`config.mk`:
```
export PLATFORM = ihp-sg13g2
export DESIGN_NAME = hazard_scoreboard
export DESIGN_NICKNAME = d
export VERILOG_FILES = /design/src/rtl/hazard_scoreboard.sv
export SDC_FILE = /design/constraint.sdc
export NUM_CORES = 1
export LEC_CHECK = 0
export ABC_AREA = 1
export BUFFER_PORTS_ARGS = -buffer_cell sg13g2_buf_2
export CAP_MARGIN = 20
export CORE_MARGIN = 20
export CORE_UTILIZATION = 57
export DETAILED_ROUTE_END_ITERATION = 10
export PLACE_DENSITY = 0.91
export SYNTH_ARGS = -nofsm -noshare
export SYNTH_HDL_FRONTEND = slang
export SYNTH_SLANG_ARGS = --single-unit
```
`constraint.sdc`:
```
create_clock -name clk -period 2.1 [get_ports clk]
set_clock_uncertainty 0.1 [all_clocks]
set_input_delay 0.21 -clock clk [delete_from_list [all_inputs] [get_ports clk]]
set_output_delay 0.21 -clock clk [all_outputs]
set_load 0.05 [all_outputs]
```
`src/rtl/hazard_scoreboard.sv`:
```
// Decode-stage register scoreboard: one busy bit per architectural register.
// Issue is held while a source or destination register is busy; write-back releases it.
module hazard_scoreboard #(
   parameter int unsigned NUM_REGS    = 32,
   parameter int unsigned ADDR_W      = 5,
   parameter int unsigned STALL_CNT_W = 16
) (
   input  logic                   clk,
   input  logic                   reset,
   input  logic [31:0]            instr,
   input  logic                   instr_valid,
   input  logic                   rs1_used,
   input  logic                   rs2_used,
   input  logic                   rd_write,
   output logic                   issue_ready,
   output logic                   issue,
   input  logic                   wb_en,
   input  logic [ADDR_W-1:0]      wb_rd,
   output logic [NUM_REGS-1:0]    busy_vec,
   output logic [ADDR_W:0]        inflight,
   output logic [STALL_CNT_W-1:0] stall_count,
   output logic                   wb_err
);

   localparam int unsigned CntW = ADDR_W + 1;

   logic [ADDR_W-1:0]      rs1, rs2, rd;
   logic                   raw1, raw2, waw;
   logic                   set_en, clr_req, clr_en, same_reg;
   logic [NUM_REGS-1:0]    busy_q, busy_d;
   logic [CntW-1:0]        inflight_q, inflight_d;
   logic [STALL_CNT_W-1:0] stall_q, stall_d;
   logic                   err_q, err_d;
   logic                   unused_instr;

   assign rs1 = instr[15 +: ADDR_W];
   assign rs2 = instr[20 +: ADDR_W];
   assign rd  = instr[7 +: ADDR_W];
   assign unused_instr = ^{instr[31:25], instr[14:12], instr[6:0]};

   // Hazards look only at registered busy bits; no write-back bypass.
   assign raw1 = rs1_used && (rs1 != '0) && busy_q[rs1];
   assign raw2 = rs2_used && (rs2 != '0) && busy_q[rs2];
   assign waw  = rd_write && (rd != '0) && busy_q[rd];

   assign issue_ready = !(raw1 || raw2 || waw);
   assign issue       = instr_valid && issue_ready;

   assign set_en   = issue && rd_write && (rd != '0);
   assign clr_req  = wb_en && (wb_rd != '0);
   assign same_reg = set_en && (wb_rd == rd);
   assign clr_en   = clr_req && !same_reg && busy_q[wb_rd];

   always_comb begin
      busy_d = busy_q;
      if (set_en) busy_d[rd] = 1'b1;
      if (clr_en) busy_d[wb_rd] = 1'b0;
      busy_d[0] = 1'b0;
   end

   always_comb begin
      inflight_d = inflight_q;
      case ({set_en, clr_en})
         2'b10:   inflight_d = inflight_q + CntW'(1);
         2'b01:   inflight_d = inflight_q - CntW'(1);
         default: inflight_d = inflight_q;
      endcase
   end

   always_comb begin
      stall_d = stall_q;
      if (instr_valid && !issue_ready && (stall_q != '1)) begin
         stall_d = stall_q + STALL_CNT_W'(1);
      end
   end

   // A set on the same register in the same cycle is not an error.
   assign err_d = clr_req && !same_reg && !busy_q[wb_rd];

   always_ff @(posedge clk) begin
      if (reset) begin
         busy_q     <= '0;
         inflight_q <= '0;
         stall_q    <= '0;
         err_q      <= 1'b0;
      end else begin
         busy_q     <= busy_d;
         inflight_q <= inflight_d;
         stall_q    <= stall_d;
         err_q      <= err_d;
      end
   end

   assign busy_vec    = busy_q;
   assign inflight    = inflight_q;
   assign stall_count = stall_q;
   assign wb_err      = err_q;

endmodule

```
---- After elaboration in Yosys (flattened, before gate mapping) ----
Index checks and enable logic that the tools add are counted.
Widths: inputs -> output; s select.
word-level totals
  input bits .............................. 44
  bits in registers ....................... 55
  logic and storage cells ................. 64
cells by class
  $add $sub $neg .......................... 3
  reduce and logical (&&, ||, !) cells .... 28
  mux-type cells .......................... 15
  magnitude comparators ................... 6
  equality and inequality tests ........... 4
  bitwise gates (word level) .............. 3
operators by type and width
  operator               count
  $mux 32                2
  $and 32x32->32         1
  $not 32->32            1
  $or 32x32->32          1
  $lt 5x6->1 const B     4
  $bmux 1 s5             4
  $reduce_bool 5->1      4
  $logic_and 1x1->1      18
  $add 16x1->16 const B  1
  $ne 16x16->1 const B   1
  $pmux 6 s2             1
  $demux 1 s5            2
  $ge 5x1->1 const B     2
  $add 6x1->6 const B    1
  $mux 1                 6
  $sub 6x1->6 const B    1
  $eq 5x5->1             1
  $logic_not 1->1        3
  $eq 2x1->1 const B     1
  $eq 2x2->1 const B     1
  $logic_or 1x1->1       2
  $reduce_bool 2->1      1

---- Longest topological paths before layout ----
Gate-level depths: netlist of the first run.
  depth after elaboration ................. 15
  mapped depth ............................ 25
  mapped depth without buffers ............ 24

---- Worst setup path after synthesis of the first run ----
OpenSTA, ideal clock, no wires.
  kind .................................... input to register
  start ................................... input port instr[8]
  end ..................................... register inflight_q[5], in the netlist inflight[5]
  path buffers ............................ 2
  stages .................................. 25
  arrival ................................. 1981 ps
  setup slack ............................. -99 ps
  data required time ...................... 1882 ps
  cell sequence ........................... buf_8 -> nand2_2 -> inv_4 -> nand2_2 -> nand2_2 -> nor2_2 -> nor2_2 -> nor2_2 -> nor2b_2 -> nand2_2 -> nand2_2 -> nand2_2 -> nor3_2 -> nand3_1 -> nand4_1 -> buf_8 -> nand2_2 -> a21oi_2 -> nand2_2 -> nand4_1 -> nand2_1 -> nand2_2 -> nand2_2 -> nor2b_2 -> nor2b_2
on the way
  word-level cells in the longest chain between the ends .. 14
  elaborated cells on any way between the ends .. 19
  those cells by class .................... eq/ne: 3; mux: 3; reduce/logical: 13
ends and longest elaborated chain
  item                                                               line  source
  start, declared                                                    10    input logic [31:0] instr,
  $bmux 1 s5 or $reduce_bool 5->1 (tied branches)                    44    assign waw = rd_write && (rd != '0) && busy_q[rd];
  $mux 1 (implied by the code) or $logic_and 1x1->1 (tied branches)  44
  $logic_and 1x1->1 *                                                44
  $logic_or 1x1->1 *                                                 46    assign issue_ready = !(raw1 || raw2 || waw);
  $logic_not 1->1 *                                                  46
  $logic_and 1x1->1 *                                                47    assign issue = instr_valid && issue_ready;
  via issue                                                          16    output logic issue,
  $logic_and 1x1->1 * (2 in series)                                  49    assign set_en = issue && rd_write && (rd != '0);
  $logic_and 1x1->1                                                  51    assign same_reg = set_en && (wb_rd == rd);
  $logic_not 1->1                                                    52    assign clr_en = clr_req && !same_reg && busy_q[wb_rd];
  $logic_and 1x1->1 (2 in series)                                    52
  $eq 2x1->1 or $eq 2x2->1 (tied branches)                           63    case ({set_en, clr_en})
  $pmux 6 s2 or $reduce_bool 2->1 (tied branches)                    --
  end signal, assigned                                               88    inflight_q <= inflight_d;
  end, declared                                                      31    logic [CntW-1:0] inflight_q, inflight_d;
The timed path passes the listed nets; every way through them passes the cells marked *. The select of a mux whose other input is x is not followed.
A chain may end at the register's enable or synchronous reset.

---- Final worst setup path of the first run ----
  start ................................... register busy_q[29], in the netlist busy_vec[29]
  end ..................................... register inflight_q[4], in the netlist inflight[4]
on the way
  word-level cells in the longest chain between the ends .. 15
  elaborated cells on any way between the ends .. 25
  those cells by class .................... eq/ne: 2; mux: 9; reduce/logical: 14
ends and longest elaborated chain
  item                                             line    source
  start, declared                                  30      logic [NUM_REGS-1:0] busy_q, busy_d;
  start signal, assigned                           87      busy_q <= busy_d;
  $bmux 1 s5 (on tied branches)                    42, 43
  $mux 1 (on tied branches)                        42, 43
  $logic_and 1x1->1 (on tied branches)             42, 43
  $logic_or 1x1->1 (2 in series)                   46
  $logic_not 1->1                                  46
  $logic_and 1x1->1                                47
  $logic_and 1x1->1 (2 in series)                  49
  $logic_and 1x1->1                                51
  $logic_not 1->1                                  52
  $logic_and 1x1->1 (2 in series)                  52
  $eq 2x1->1 or $eq 2x2->1 (tied branches)         63
  $pmux 6 s2 or $reduce_bool 2->1 (tied branches)  --
Several ways; a longest one is shown, not always the timed one. The select of a mux whose other input is x is not followed.

==> metrics, run 1 <==
Peak Freq=490.4 MHz; fraction of final layout cells sized beyond drive strength 1=0.2180; effective utilization at floorplan=0.5860; area added between synthesis and finish=19.75%; initial drt markers=377; RSZ-0062 raised after global routing=yes; Setup crit start kind=register; total of hold buffers inserted after clock tree synthesis=0; Least-Margin Pin Slew=0.2332 ns; GR Util Metal3=0.1599; pwr dens=225.0 nW/um^2; Total Negative Setup Slacks=0 ns; dominant cells by area after synthesis=dfrbpq_1 (34%), nor3_1 (9.4%), a21oi_1 (8.0%), nor2_1 (7.1%), nand2_1 (7.1%); number of antenna violations at the first check in global routing=0; well-tap cell count=0; Max Buffers Root-to-Sink=2; final routed DRC violation total=0; number of distinct library cells after synthesis=35; TritonCTS clock tree=done; clock-pin slew on the worst setup and hold paths=0.05 ns; detailed-router iteration count before antenna repair=5; die width=156.4 um; Syn Inst Count=629; Netlist Area Pre-Place=7718 um^2; syn_area_per_cell=12.27 um^2; Worst Path Required=2.12 ns; Vias per Instance=6.067; slack of the critical path=0.06078 ns; post-DR wirelength/cell=24.22 um; max-cap viol count=0; vias in the first global route=4,689; arrival time at the worst endpoint=2.06 ns; number of slew-limit violations in the final report=0; sequential cell area fraction in the yosys report=0.3428; number of buffers inserted by port buffering=82; Metal2 layer usage reported by global route=0.2760; type of the setup path with the least slack=reg -> reg; cell taking the most area after synthesis=dfrbpq_1; clock latency of the later-clocked register in the worst-skew pair=0.24 ns; flops & latches, synth=54; path type of the worst min-delay path=in -> reg; # IOs=101; leakage power of the design=283.0 nW; length of routed Metal4 wiring=1920 um; library cell used as clock root buffer=buf_4; Metal3 Routed Length=8238 um; Place WS=-0.1361 ns; remaining global-route overflow=0; post-route fraction of the period consumed by the critical path=0.9711; pins over their fanout limit=0; Routed Wire Length=19,670 um; total die area=24,450 um^2; result of the run=completed; worst vdd ir=0.002982 V; post-layout total power=2.079 mW; # setup viols final=0; largest net degree at the start of global routing=9; placeable core region=13,170 um^2; final hold violation count=0; Metal2 Wirelength=9491 um; clock period minus final worst setup slack=2.039 ns; remaining max-slew budget at the tightest pin=0.9070; routability congestion estimate=0.5310; die boundary height=156.4 um; Layout Cells excl Fill=812; number of warnings printed during yosys synthesis=1; total global routing track utilization=0.1074; type of destination of the critical path=register; Post-Place Cells=790; total number of H-tree levels=3; Util after Layout=0.7017; area share of the leading cell type in the synthesized netlist=0.3428; TritonCTS buffer count=9; layer with the highest usage after global routing=Metal2; number of vias in the routed layout=4,926; Metal4 Usage GRT=0.009117; count of antenna diodes in the layout=0; number of nets with antenna violations after detailed routing=0; number of filler cells placed in the layout=704; critical path fanouts, max=7; std cell rows=30; wire length of the first global-routing pass=30,160 um; final net count=856; detailed placement HPWL=15,910 um; sink count of the clock tree=54
-- cell usage in the layout, fill, tap and decap left out --
cell type / count
and2_1: 4
a221oi_1: 2
inv_4: 5
dfrbpq_2: 19
nor4_1: 2
nor2b_1: 15
and3_1: 2
xnor2_1: 7
nand2_2: 17
nand3b_1: 1
inv_1: 45
nor3_1: 80
buf_1: 72
a22oi_1: 25
nand4_1: 6
inv_2: 10
dfrbpq_1: 35
a21oi_1: 67
mux2_1: 2
nand2_1: 73
a21oi_2: 2
nor3_2: 3
tielo: 1
xor2_1: 1
nor2b_2: 4
buf_8: 2
nand3_1: 43
nor2_2: 20
nor2_1: 72
tiehi: 54
buf_4: 11
nand2b_1: 13
o21ai_1: 12
buf_2: 84
and4_1: 1
-- layout make-up --
class | instances | area (um^2) | area share
Clock buffer | 9 | 130.6 | 0.01413
Sequential cell | 54 | 2680 | 0.2899
Clock inverter | 2 | 10.89 | 0.001178
Tie cell | 55 | 399.2 | 0.04319
Timing Repair Buffer | 160 | 1361 | 0.1472
Inverter | 58 | 361.1 | 0.03907
Multi-Input combinational cell | 474 | 4300 | 0.4653
-- state kept, by name, indices dropped and copies added (netlist names) --
name / count
busy_vec: 31
stall_count: 16
inflight: 6
wb_err: 1
-- repair_timing --
| action | in CTS | in global routing |
|---|---|---|
| endpoints found under the setup margin | 0 | 42 |
| setup buffers | 0 | 11 |
| gates resized for setup | 0 | 29 |
-- critical path, cell delays in order, from the launching register on --
cell and delay (ns):
dfrbpq_2 0.22, nand3_1 0.06, nand2_1 0.07, nor2_1 0.07, nor2_1 0.04, nor2_1 0.08
nand2_1 0.07, nor2b_2 0.06, nand2_2 0.05, nand2_2 0.03, nand2_2 0.07, nor3_2 0.14
nand3_1 0.13, nand4_1 0.08, buf_4 0.13, nand2_2 0.06, a21oi_2 0.08, nand2_2 0.06
nand2_2 0.05, a21oi_2 0.07, xnor2_1 0.13, a21oi_1 0.07
-- logic make-up (layout without fill, tap and decap cells) --
| group | Yosys count | in the layout | synth area share |
|---|---|---|---|
| AOI/OAI and AO/OA | 108 | 108 | 0.1348 |
| xor gates and xnor gates | 8 | 8 | 0.01505 |
| buffers and inverters | 99 | 229 | 0.1023 |
| DFF | 54 | 54 | 0.3428 |
| muxes | 2 | 2 | 0.004702 |
| other | 2 | 55 | 0.001881 |
| and+or+nand+nor | 356 | 356 | 0.3985 |
-- power breakdown --
| part | internal [mW] | switching [mW] |
|---|---|---|
| sequential | 1.40 | 0.0109 |
| clock | 0.161 | 0.218 |
| combinational | 0.0869 | 0.198 |
-- stage by stage --
stage                     hold WS, ns  area (um^2)
after floorplan                0.2778         8125
after global placement         0.1990         8936
after detailed placement       0.2007         8936
after CTS                     0.03822         9077
after global routing          0.03186         9243
final                         0.05231         9243
-- layer usage --
layer,vias to the layer above,part of all wire
Metal1,2455,-
Metal5,-,0.00076
Metal2,2149,0.48
Metal4,2,0.098
Metal3,320,0.42
-- path summary, 6_finish.rpt --
check        slack (ns)                      endpoint                        start  cells past startpoint
max                0.06      inflight[4]$_SDFFE_PP0P_      busy_vec[29]$_SDFF_PP0_                     21
min                0.05  stall_count[15]$_SDFFE_PP0P_                        reset                      2
max reg2reg        0.06      inflight[4]$_SDFFE_PP0P_      busy_vec[29]$_SDFF_PP0_                     21
min reg2reg        0.22   stall_count[3]$_SDFFE_PP0P_  stall_count[3]$_SDFFE_PP0P_                      2
-- cells in the mapped netlist --
cell / instances
inv_1: 45
xor2_1: 1
nand2_1: 75
nor2_1: 76
inv_2: 8
a22oi_1: 25
buf_2: 6
tiehi: 1
nor2_2: 16
nand3b_1: 1
nor4_1: 2
a21oi_2: 1
buf_8: 3
a221oi_1: 2
nand2_2: 15
nand3_1: 43
nor2b_2: 3
inv_4: 5
xnor2_1: 7
tielo: 1
and4_1: 1
dfrbpq_1: 54
buf_1: 26
buf_4: 5
and3_1: 2
and2_1: 4
o21ai_1: 12
nor2b_1: 16
buf_16: 1
nor3_2: 3
nand4_1: 6
nor3_1: 80
a21oi_1: 68
nand2b_1: 13
mux2_1: 2
Note: power is estimated with default switching activity, not from simulation.
==> inputs of run 2 (changes only) <==
Settings changed: ABC_AREA 1 to 0, PLACE_DENSITY 0.91 to 0.9.
==> run 2 against run 1 <==
Against the previous run:
- hold slack better by 0.045 ns
- via count shrank 10%
- critical path type unchanged
- largest cell class unchanged
- clock power up 3%
- non-clock buffer count down 22
- largest power group unchanged
- global-route usage shrank 0.85 points
- sequential power hardly changed
- wire length fell by 2.5%
- flip-flop and latch count did not move
- critical path depth down 10
- register-to-register slack better by 0.06 ns
- combinational power rose by 9.8%
==> metrics, run 2 <==
buffer count from post-CTS setup fixing=0; routability congestion estimate=0.5649; number of flip-flops in the largest register=31; final hold violation count=0; Max Buffers Root-to-Sink=2; clock period minus final worst setup slack=1.975 ns; number of vias in the routed layout=4,418; pins over their fanout limit=0; flops & latches, synth=54; std cell rows=30; sequential cell area fraction in the yosys report=0.3244; initial drt markers=527; most frequent cells after synthesis=dfrbpq_1 (54), inv_1 (51), mux2_1 (38); # setup viols final=0; Routed Wire Length=19,170 um; sink count of the clock tree=54; Post-Place Cells=641; total of hold buffers inserted after clock tree synthesis=0; type of the setup path with the least slack=reg -> reg; pwr dens=228.5 nW/um^2; path type of the worst min-delay path=in -> reg; number of warnings printed during yosys synthesis=1; fraction of final layout cells sized beyond drive strength 1=0.2205; leakage power of the design=318.9 nW; family with the most delay on the worst path=simple AND/OR/NAND/NOR gates; highest-delay cell along the critical path=dfrbpq_1; final net count=697; Place WS=-0.03774 ns; worst vdd ir=0.004637 V; cell taking the most area after synthesis=dfrbpq_1; Netlist Area Pre-Place=8154 um^2; Vias per Instance=6.766; total number of H-tree levels=3; library cell used as clock root buffer=buf_4; top-count cell post-synth=dfrbpq_1; Worst Path Required=2.09 ns; count of antenna diodes in the layout=0; XOR/XNOR share of the synthesized area=0.008901; area share of the leading cell type in the synthesized netlist=0.3244; number of nets with antenna violations after detailed routing=0; largest net degree at the start of global routing=9; post-route fraction of the period consumed by the critical path=0.9405; slack of the critical path=0.1250 ns; Simple-Gate Fraction of Synth Area=0.2472; compound-cell area share of the yosys netlist=0.09721; commonest cells after routing, fill and taps aside=buf_2 (90), dfrbpq_1 (54), tiehi (54), inv_1 (53), buf_1 (40); detailed placement HPWL=15,350 um; total global routing track utilization=0.09893; result of the run=completed; die width=159.6 um; ordered cell list for the critical path=buf_1 -> mux2_1 -> and2_1 -> o21ai_1 -> and4_2 -> nand2_1 -> nor3_2 -> buf_8 -> buf_2 -> nand4_1 -> a221oi_1; vias in the first global route=4,124; Syn Inst Count=496; die boundary height=159.6 um; dominant cells by area after synthesis=dfrbpq_1 (32%), mux4_1 (9.3%), mux2_1 (8.5%), a221oi_1 (6.2%), buf_8 (4.9%); number of slew-limit violations in the final report=0; number of buffers inserted by port buffering=82; # IOs=101; clock latency of the later-clocked register in the worst-skew pair=0.24 ns; max-cap viol count=0; effective utilization at floorplan=0.6040; leading cell type in the layout, fill and taps excluded=buf_2; type of destination of the critical path=register; post-DR wirelength/cell=29.36 um; total die area=25,470 um^2; TritonCTS clock tree=done; well-tap cell count=0; Peak Freq=506.3 MHz; maximum single-stage delay on the critical path=0.22 ns; post-cts sizing count=0; CP Buf/Inv Count=3; number of distinct library cells after synthesis=42; arrival time at the worst endpoint=1.97 ns; area added between synthesis and finish=13.42%; detailed-router iteration count before antenna repair=4; TritonCTS buffer count=9; combinational family with the most area after synthesis=simple AND/OR/NAND/NOR gates; RSZ-0062 raised after global routing=no; number of antenna violations at the first check in global routing=0; Setup crit start kind=register; clock-pin slew on the worst setup and hold paths=0.05 ns; critical path fanouts, max=8; number of filler cells placed in the layout=631; remaining global-route overflow=0; multiplexer share of the synthesized area=0.1976; Layout Cells excl Fill=653; remaining max-slew budget at the tightest pin=0.8814; predominant post-synthesis flop cell=dfrbpq_1; placeable core region=13,500 um^2; Least-Margin Pin Slew=0.2974 ns; final routed DRC violation total=0; wire length of the first global-routing pass=28,920 um; Sequential Area=2645 um^2; syn_area_per_cell=16.44 um^2; Multi-input gate area=4492 um^2
## run 2: final timing paths
kind | start | to | slack (ns) | depth (start not counted)
worst max-delay path | busy_vec[3]$_SDFF_PP0_ | busy_vec[27]$_SDFF_PP0_ | 0.12 | 11
worst min-delay path | wb_en | wb_err$_SDFF_PP0_ | 0.1 | 3
worst max register to register | busy_vec[3]$_SDFF_PP0_ | busy_vec[27]$_SDFF_PP0_ | 0.12 | 11
worst min register to register | stall_count[13]$_SDFFE_PP0P_ | stall_count[13]$_SDFFE_PP0P_ | 0.25 | 2
## run 2: power by group
| group | switching (mW) | internal (mW) |
|---|---|---|
| clock network | 0.229 | 0.161 |
| registers | 0.00996 | 1.40 |
| logic | 0.176 | 0.136 |
| total | 0.415 | 1.70 |
## run 2: tightest hold or removal path: stages
cell     delay [ns]
buf_2          0.06
nand2_1        0.06
nor4_1         0.07
## run 2: area by class of cell
cell class                 instances  area share
clock buffer                       9     0.01413
clock inverter                     2    0.001177
inverter                          53     0.03159
multi-input combinational        342      0.4858
sequential                        54      0.2861
tie                               55     0.04316
timing repair buffer             138      0.1381
## run 2: routing by layer
metal / global-route usage / vias up / wire length [um]
Metal1: - / 2109 / -
Metal2: 0.2594 / 1997 / 9358
Metal3: 0.1427 / 297 / 7979
Metal4: 0.007801 / 15 / 1690
Metal5: 0.0005510 / - / 143
## run 2: cells by family (layout without fill, tap and decap cells)
group,count (synthesis),in the layout
simple gates,208,208
buf+inv,98,202
mux,66,66
compound gates,63,63
flops,54,54
xor+xnor,5,5
other cells,2,55
## run 2: stage by stage
stage	setup TNS [ns]	util	total power, mW	cell area, um^2	hold slack [ns]
6_report	0	0.6851	2.114	9248	0.09740
5_1_grt	0	0.6851	2.172	9248	0.07034
4_1_cts	0	0.6844	2.116	9239	0.07892
3_5_place_dp	-0.08467	0.6739	1.736	9097	0.2312
3_3_place_gp	0	0.6739	1.724	9097	0.2153
2_1_floorplan	0	-	1.685	8539	0.2279
==> inputs of run 3 (changes only) <==
Settings changed: PLACE_DENSITY 0.9 to 0.78.
==> run 3 against run 2 <==
Against the previous run:
- flip-flop and latch count stayed put
- final area is 0.27% higher
- combinational power hardly changed
- count of clock-buffer cells in the layout stayed put
- wire length is 4.3% lower
- largest power group unchanged
==> metrics, run 3 (synthesis gave the netlist of run 2 again) <==
routability congestion estimate=0.5800; Metal3 Routed Length=8647 um; Worst Path Required=2.08 ns; initial drt markers=240; result of the run=completed; sink count of the clock tree=54; remaining max-slew budget at the tightest pin=0.8615; maximum single-stage delay on the critical path=0.24 ns; clock latency of the later-clocked register in the worst-skew pair=0.24 ns; highest metal used=Metal5; post-DR wirelength/cell=27.97 um; max-cap viol count=0; detailed placement HPWL=14,650 um; commonest cells after routing, fill and taps aside=buf_2 (87), dfrbpq_1 (54), tiehi (54), inv_1 (53), buf_1 (46); vias in the first global route=4,240; post-cts sizing count=0; internal power contribution=1.701 mW; Cell Area, Placed=9132 um^2; Metal2 Wirelength=8631 um; detailed-router iteration count before antenna repair=4; Least-Margin Pin Slew=0.3473 ns; Post-Place Cells=645; Setup crit start kind=register; area added between synthesis and finish=13.73%; number of nets with antenna violations after detailed routing=0; total number of H-tree levels=3; total global routing track utilization=0.09531; number of buffers inserted by port buffering=82; number of vias in the routed layout=4,266; remaining global-route overflow=0; # setup viols final=0; Logic pwr share=0.148; largest net degree at the start of global routing=9; final routed DRC violation total=0; fraction of final layout cells sized beyond drive strength 1=0.2149; buffer count from post-CTS setup fixing=0; leakage power of the design=304.8 nW; type of destination of the critical path=register; arrival time at the worst endpoint=1.91 ns; wire length of the first global-routing pass=28,200 um; RSZ-0062 raised after global routing=no; Layout Cells excl Fill=656; final net count=700; Design Area, Final=9273 um^2; effective utilization at floorplan=0.6040; Routed Wire Length=18,350 um; Total Negative Setup Slacks=0 ns; # IOs=101; path type of the worst min-delay path=in -> reg; number of filler cells placed in the layout=688; number of antenna violations at the first check in global routing=0; clock period minus final worst setup slack=1.935 ns; TritonCTS buffer count=9; Peak Freq=516.7 MHz; Max Buffers Root-to-Sink=2; most frequent CP cell=buf_1; number of slew-limit violations in the final report=0; critical path fanouts, max=8; placeable core region=13,500 um^2; die boundary height=159.6 um; well-tap cell count=0; count of antenna diodes in the layout=0; highest-delay cell along the critical path=dfrbpq_1; type of the setup path with the least slack=reg -> reg; library cell used as clock root buffer=buf_4; pwr dens=228.1 nW/um^2; proportion of power drawn by flip-flops and latches=0.667; power dissipated by switching net loads=0.4142 mW; total of hold buffers inserted after clock tree synthesis=0; Vias per Instance=6.503; number of flip-flops in the largest register=31; Clock power frac=0.185; ordered cell list for the critical path=buf_1 -> mux4_1 -> a22oi_1 -> and4_2 -> nand2_1 -> nor3_2 -> buf_8 -> buf_1 -> nand4_1 -> a221oi_1; total die area=25,470 um^2; die width=159.6 um; leading cell type in the layout, fill and taps excluded=buf_2; TritonCTS clock tree=done; length of routed Metal4 wiring=978 um; switching share of power=0.1958; post-route fraction of the period consumed by the critical path=0.9216; final hold violation count=0; pins over their fanout limit=0; clock-pin slew on the worst setup and hold paths=0.06 ns; worst vdd ir=0.003319 V; std cell rows=30
## run 3: cell types whose count changed in the layout (fill, tap and decap cells not counted), sizes merged
cell and delta:
buf +3
## run 3: worst paths after layout
check	slack [ns]	cells past startpoint	startpoint	end
worst min register to register	0.23	2	stall_count[15]$_SDFFE_PP0P_	stall_count[15]$_SDFFE_PP0P_
worst max-delay path	0.16	10	busy_vec[17]$_SDFF_PP0_	busy_vec[3]$_SDFF_PP0_
worst min-delay path	0.07	3	wb_en	wb_err$_SDFF_PP0_
worst max register to register	0.16	10	busy_vec[17]$_SDFF_PP0_	busy_vec[3]$_SDFF_PP0_
## run 3: critical path, delay by kind of cell (launching register included)
| kind | cells | cell delay [ns] |
|---|---|---|
| simple gates | 4 | 0.59 |
| buf+inv | 3 | 0.35 |
| compound gates | 2 | 0.27 |
| flops | 1 | 0.24 |
| mux | 1 | 0.22 |
## run 3: area by class of cell
cell class / instances / area [um^2] / share of cell area
Tie cell: 55 / 399.2 / 0.04304
Timing Repair Buffer: 141 / 1303 / 0.1405
Inverter: 53 / 292.1 / 0.03150
Sequential cell: 54 / 2645 / 0.2853
Multi-Input combinational cell: 342 / 4492 / 0.4844
Clock inverter: 2 / 10.89 / 0.001174
Clock buffer: 9 / 130.6 / 0.01409
## run 3: stage by stage
stage / hold WS (ns) / utilization / setup WS (ns) / total power [mW]
after CTS: 0.06237 / 0.6870 / 0.1550 / 2.120
after floorplan: 0.2279 / - / 0.2839 / 1.685
after detailed placement: 0.2237 / 0.6765 / 0.02043 / 1.738
after global routing: 0.04939 / 0.6870 / 0.02266 / 2.177
after global placement: 0.2163 / 0.6765 / 0.08131 / 1.730
final: 0.07228 / 0.6870 / 0.1646 / 2.115
## run 3: power by group through the flow
stage	sequential [mW]	combinational [mW]	clock, mW
floorplan	1.45	0.236	0
global placement	1.43	0.299	0
detailed placement	1.43	0.307	0
CTS	1.41	0.308	0.403
global route	1.41	0.332	0.437
finish	1.41	0.313	0.392
## run 3: per-layer routing
metal	vias up	GRT usage
Metal5	-	0
Metal4	10	0.002128
Metal3	213	0.1611
Metal2	1926	0.2250
Metal1	2117	-
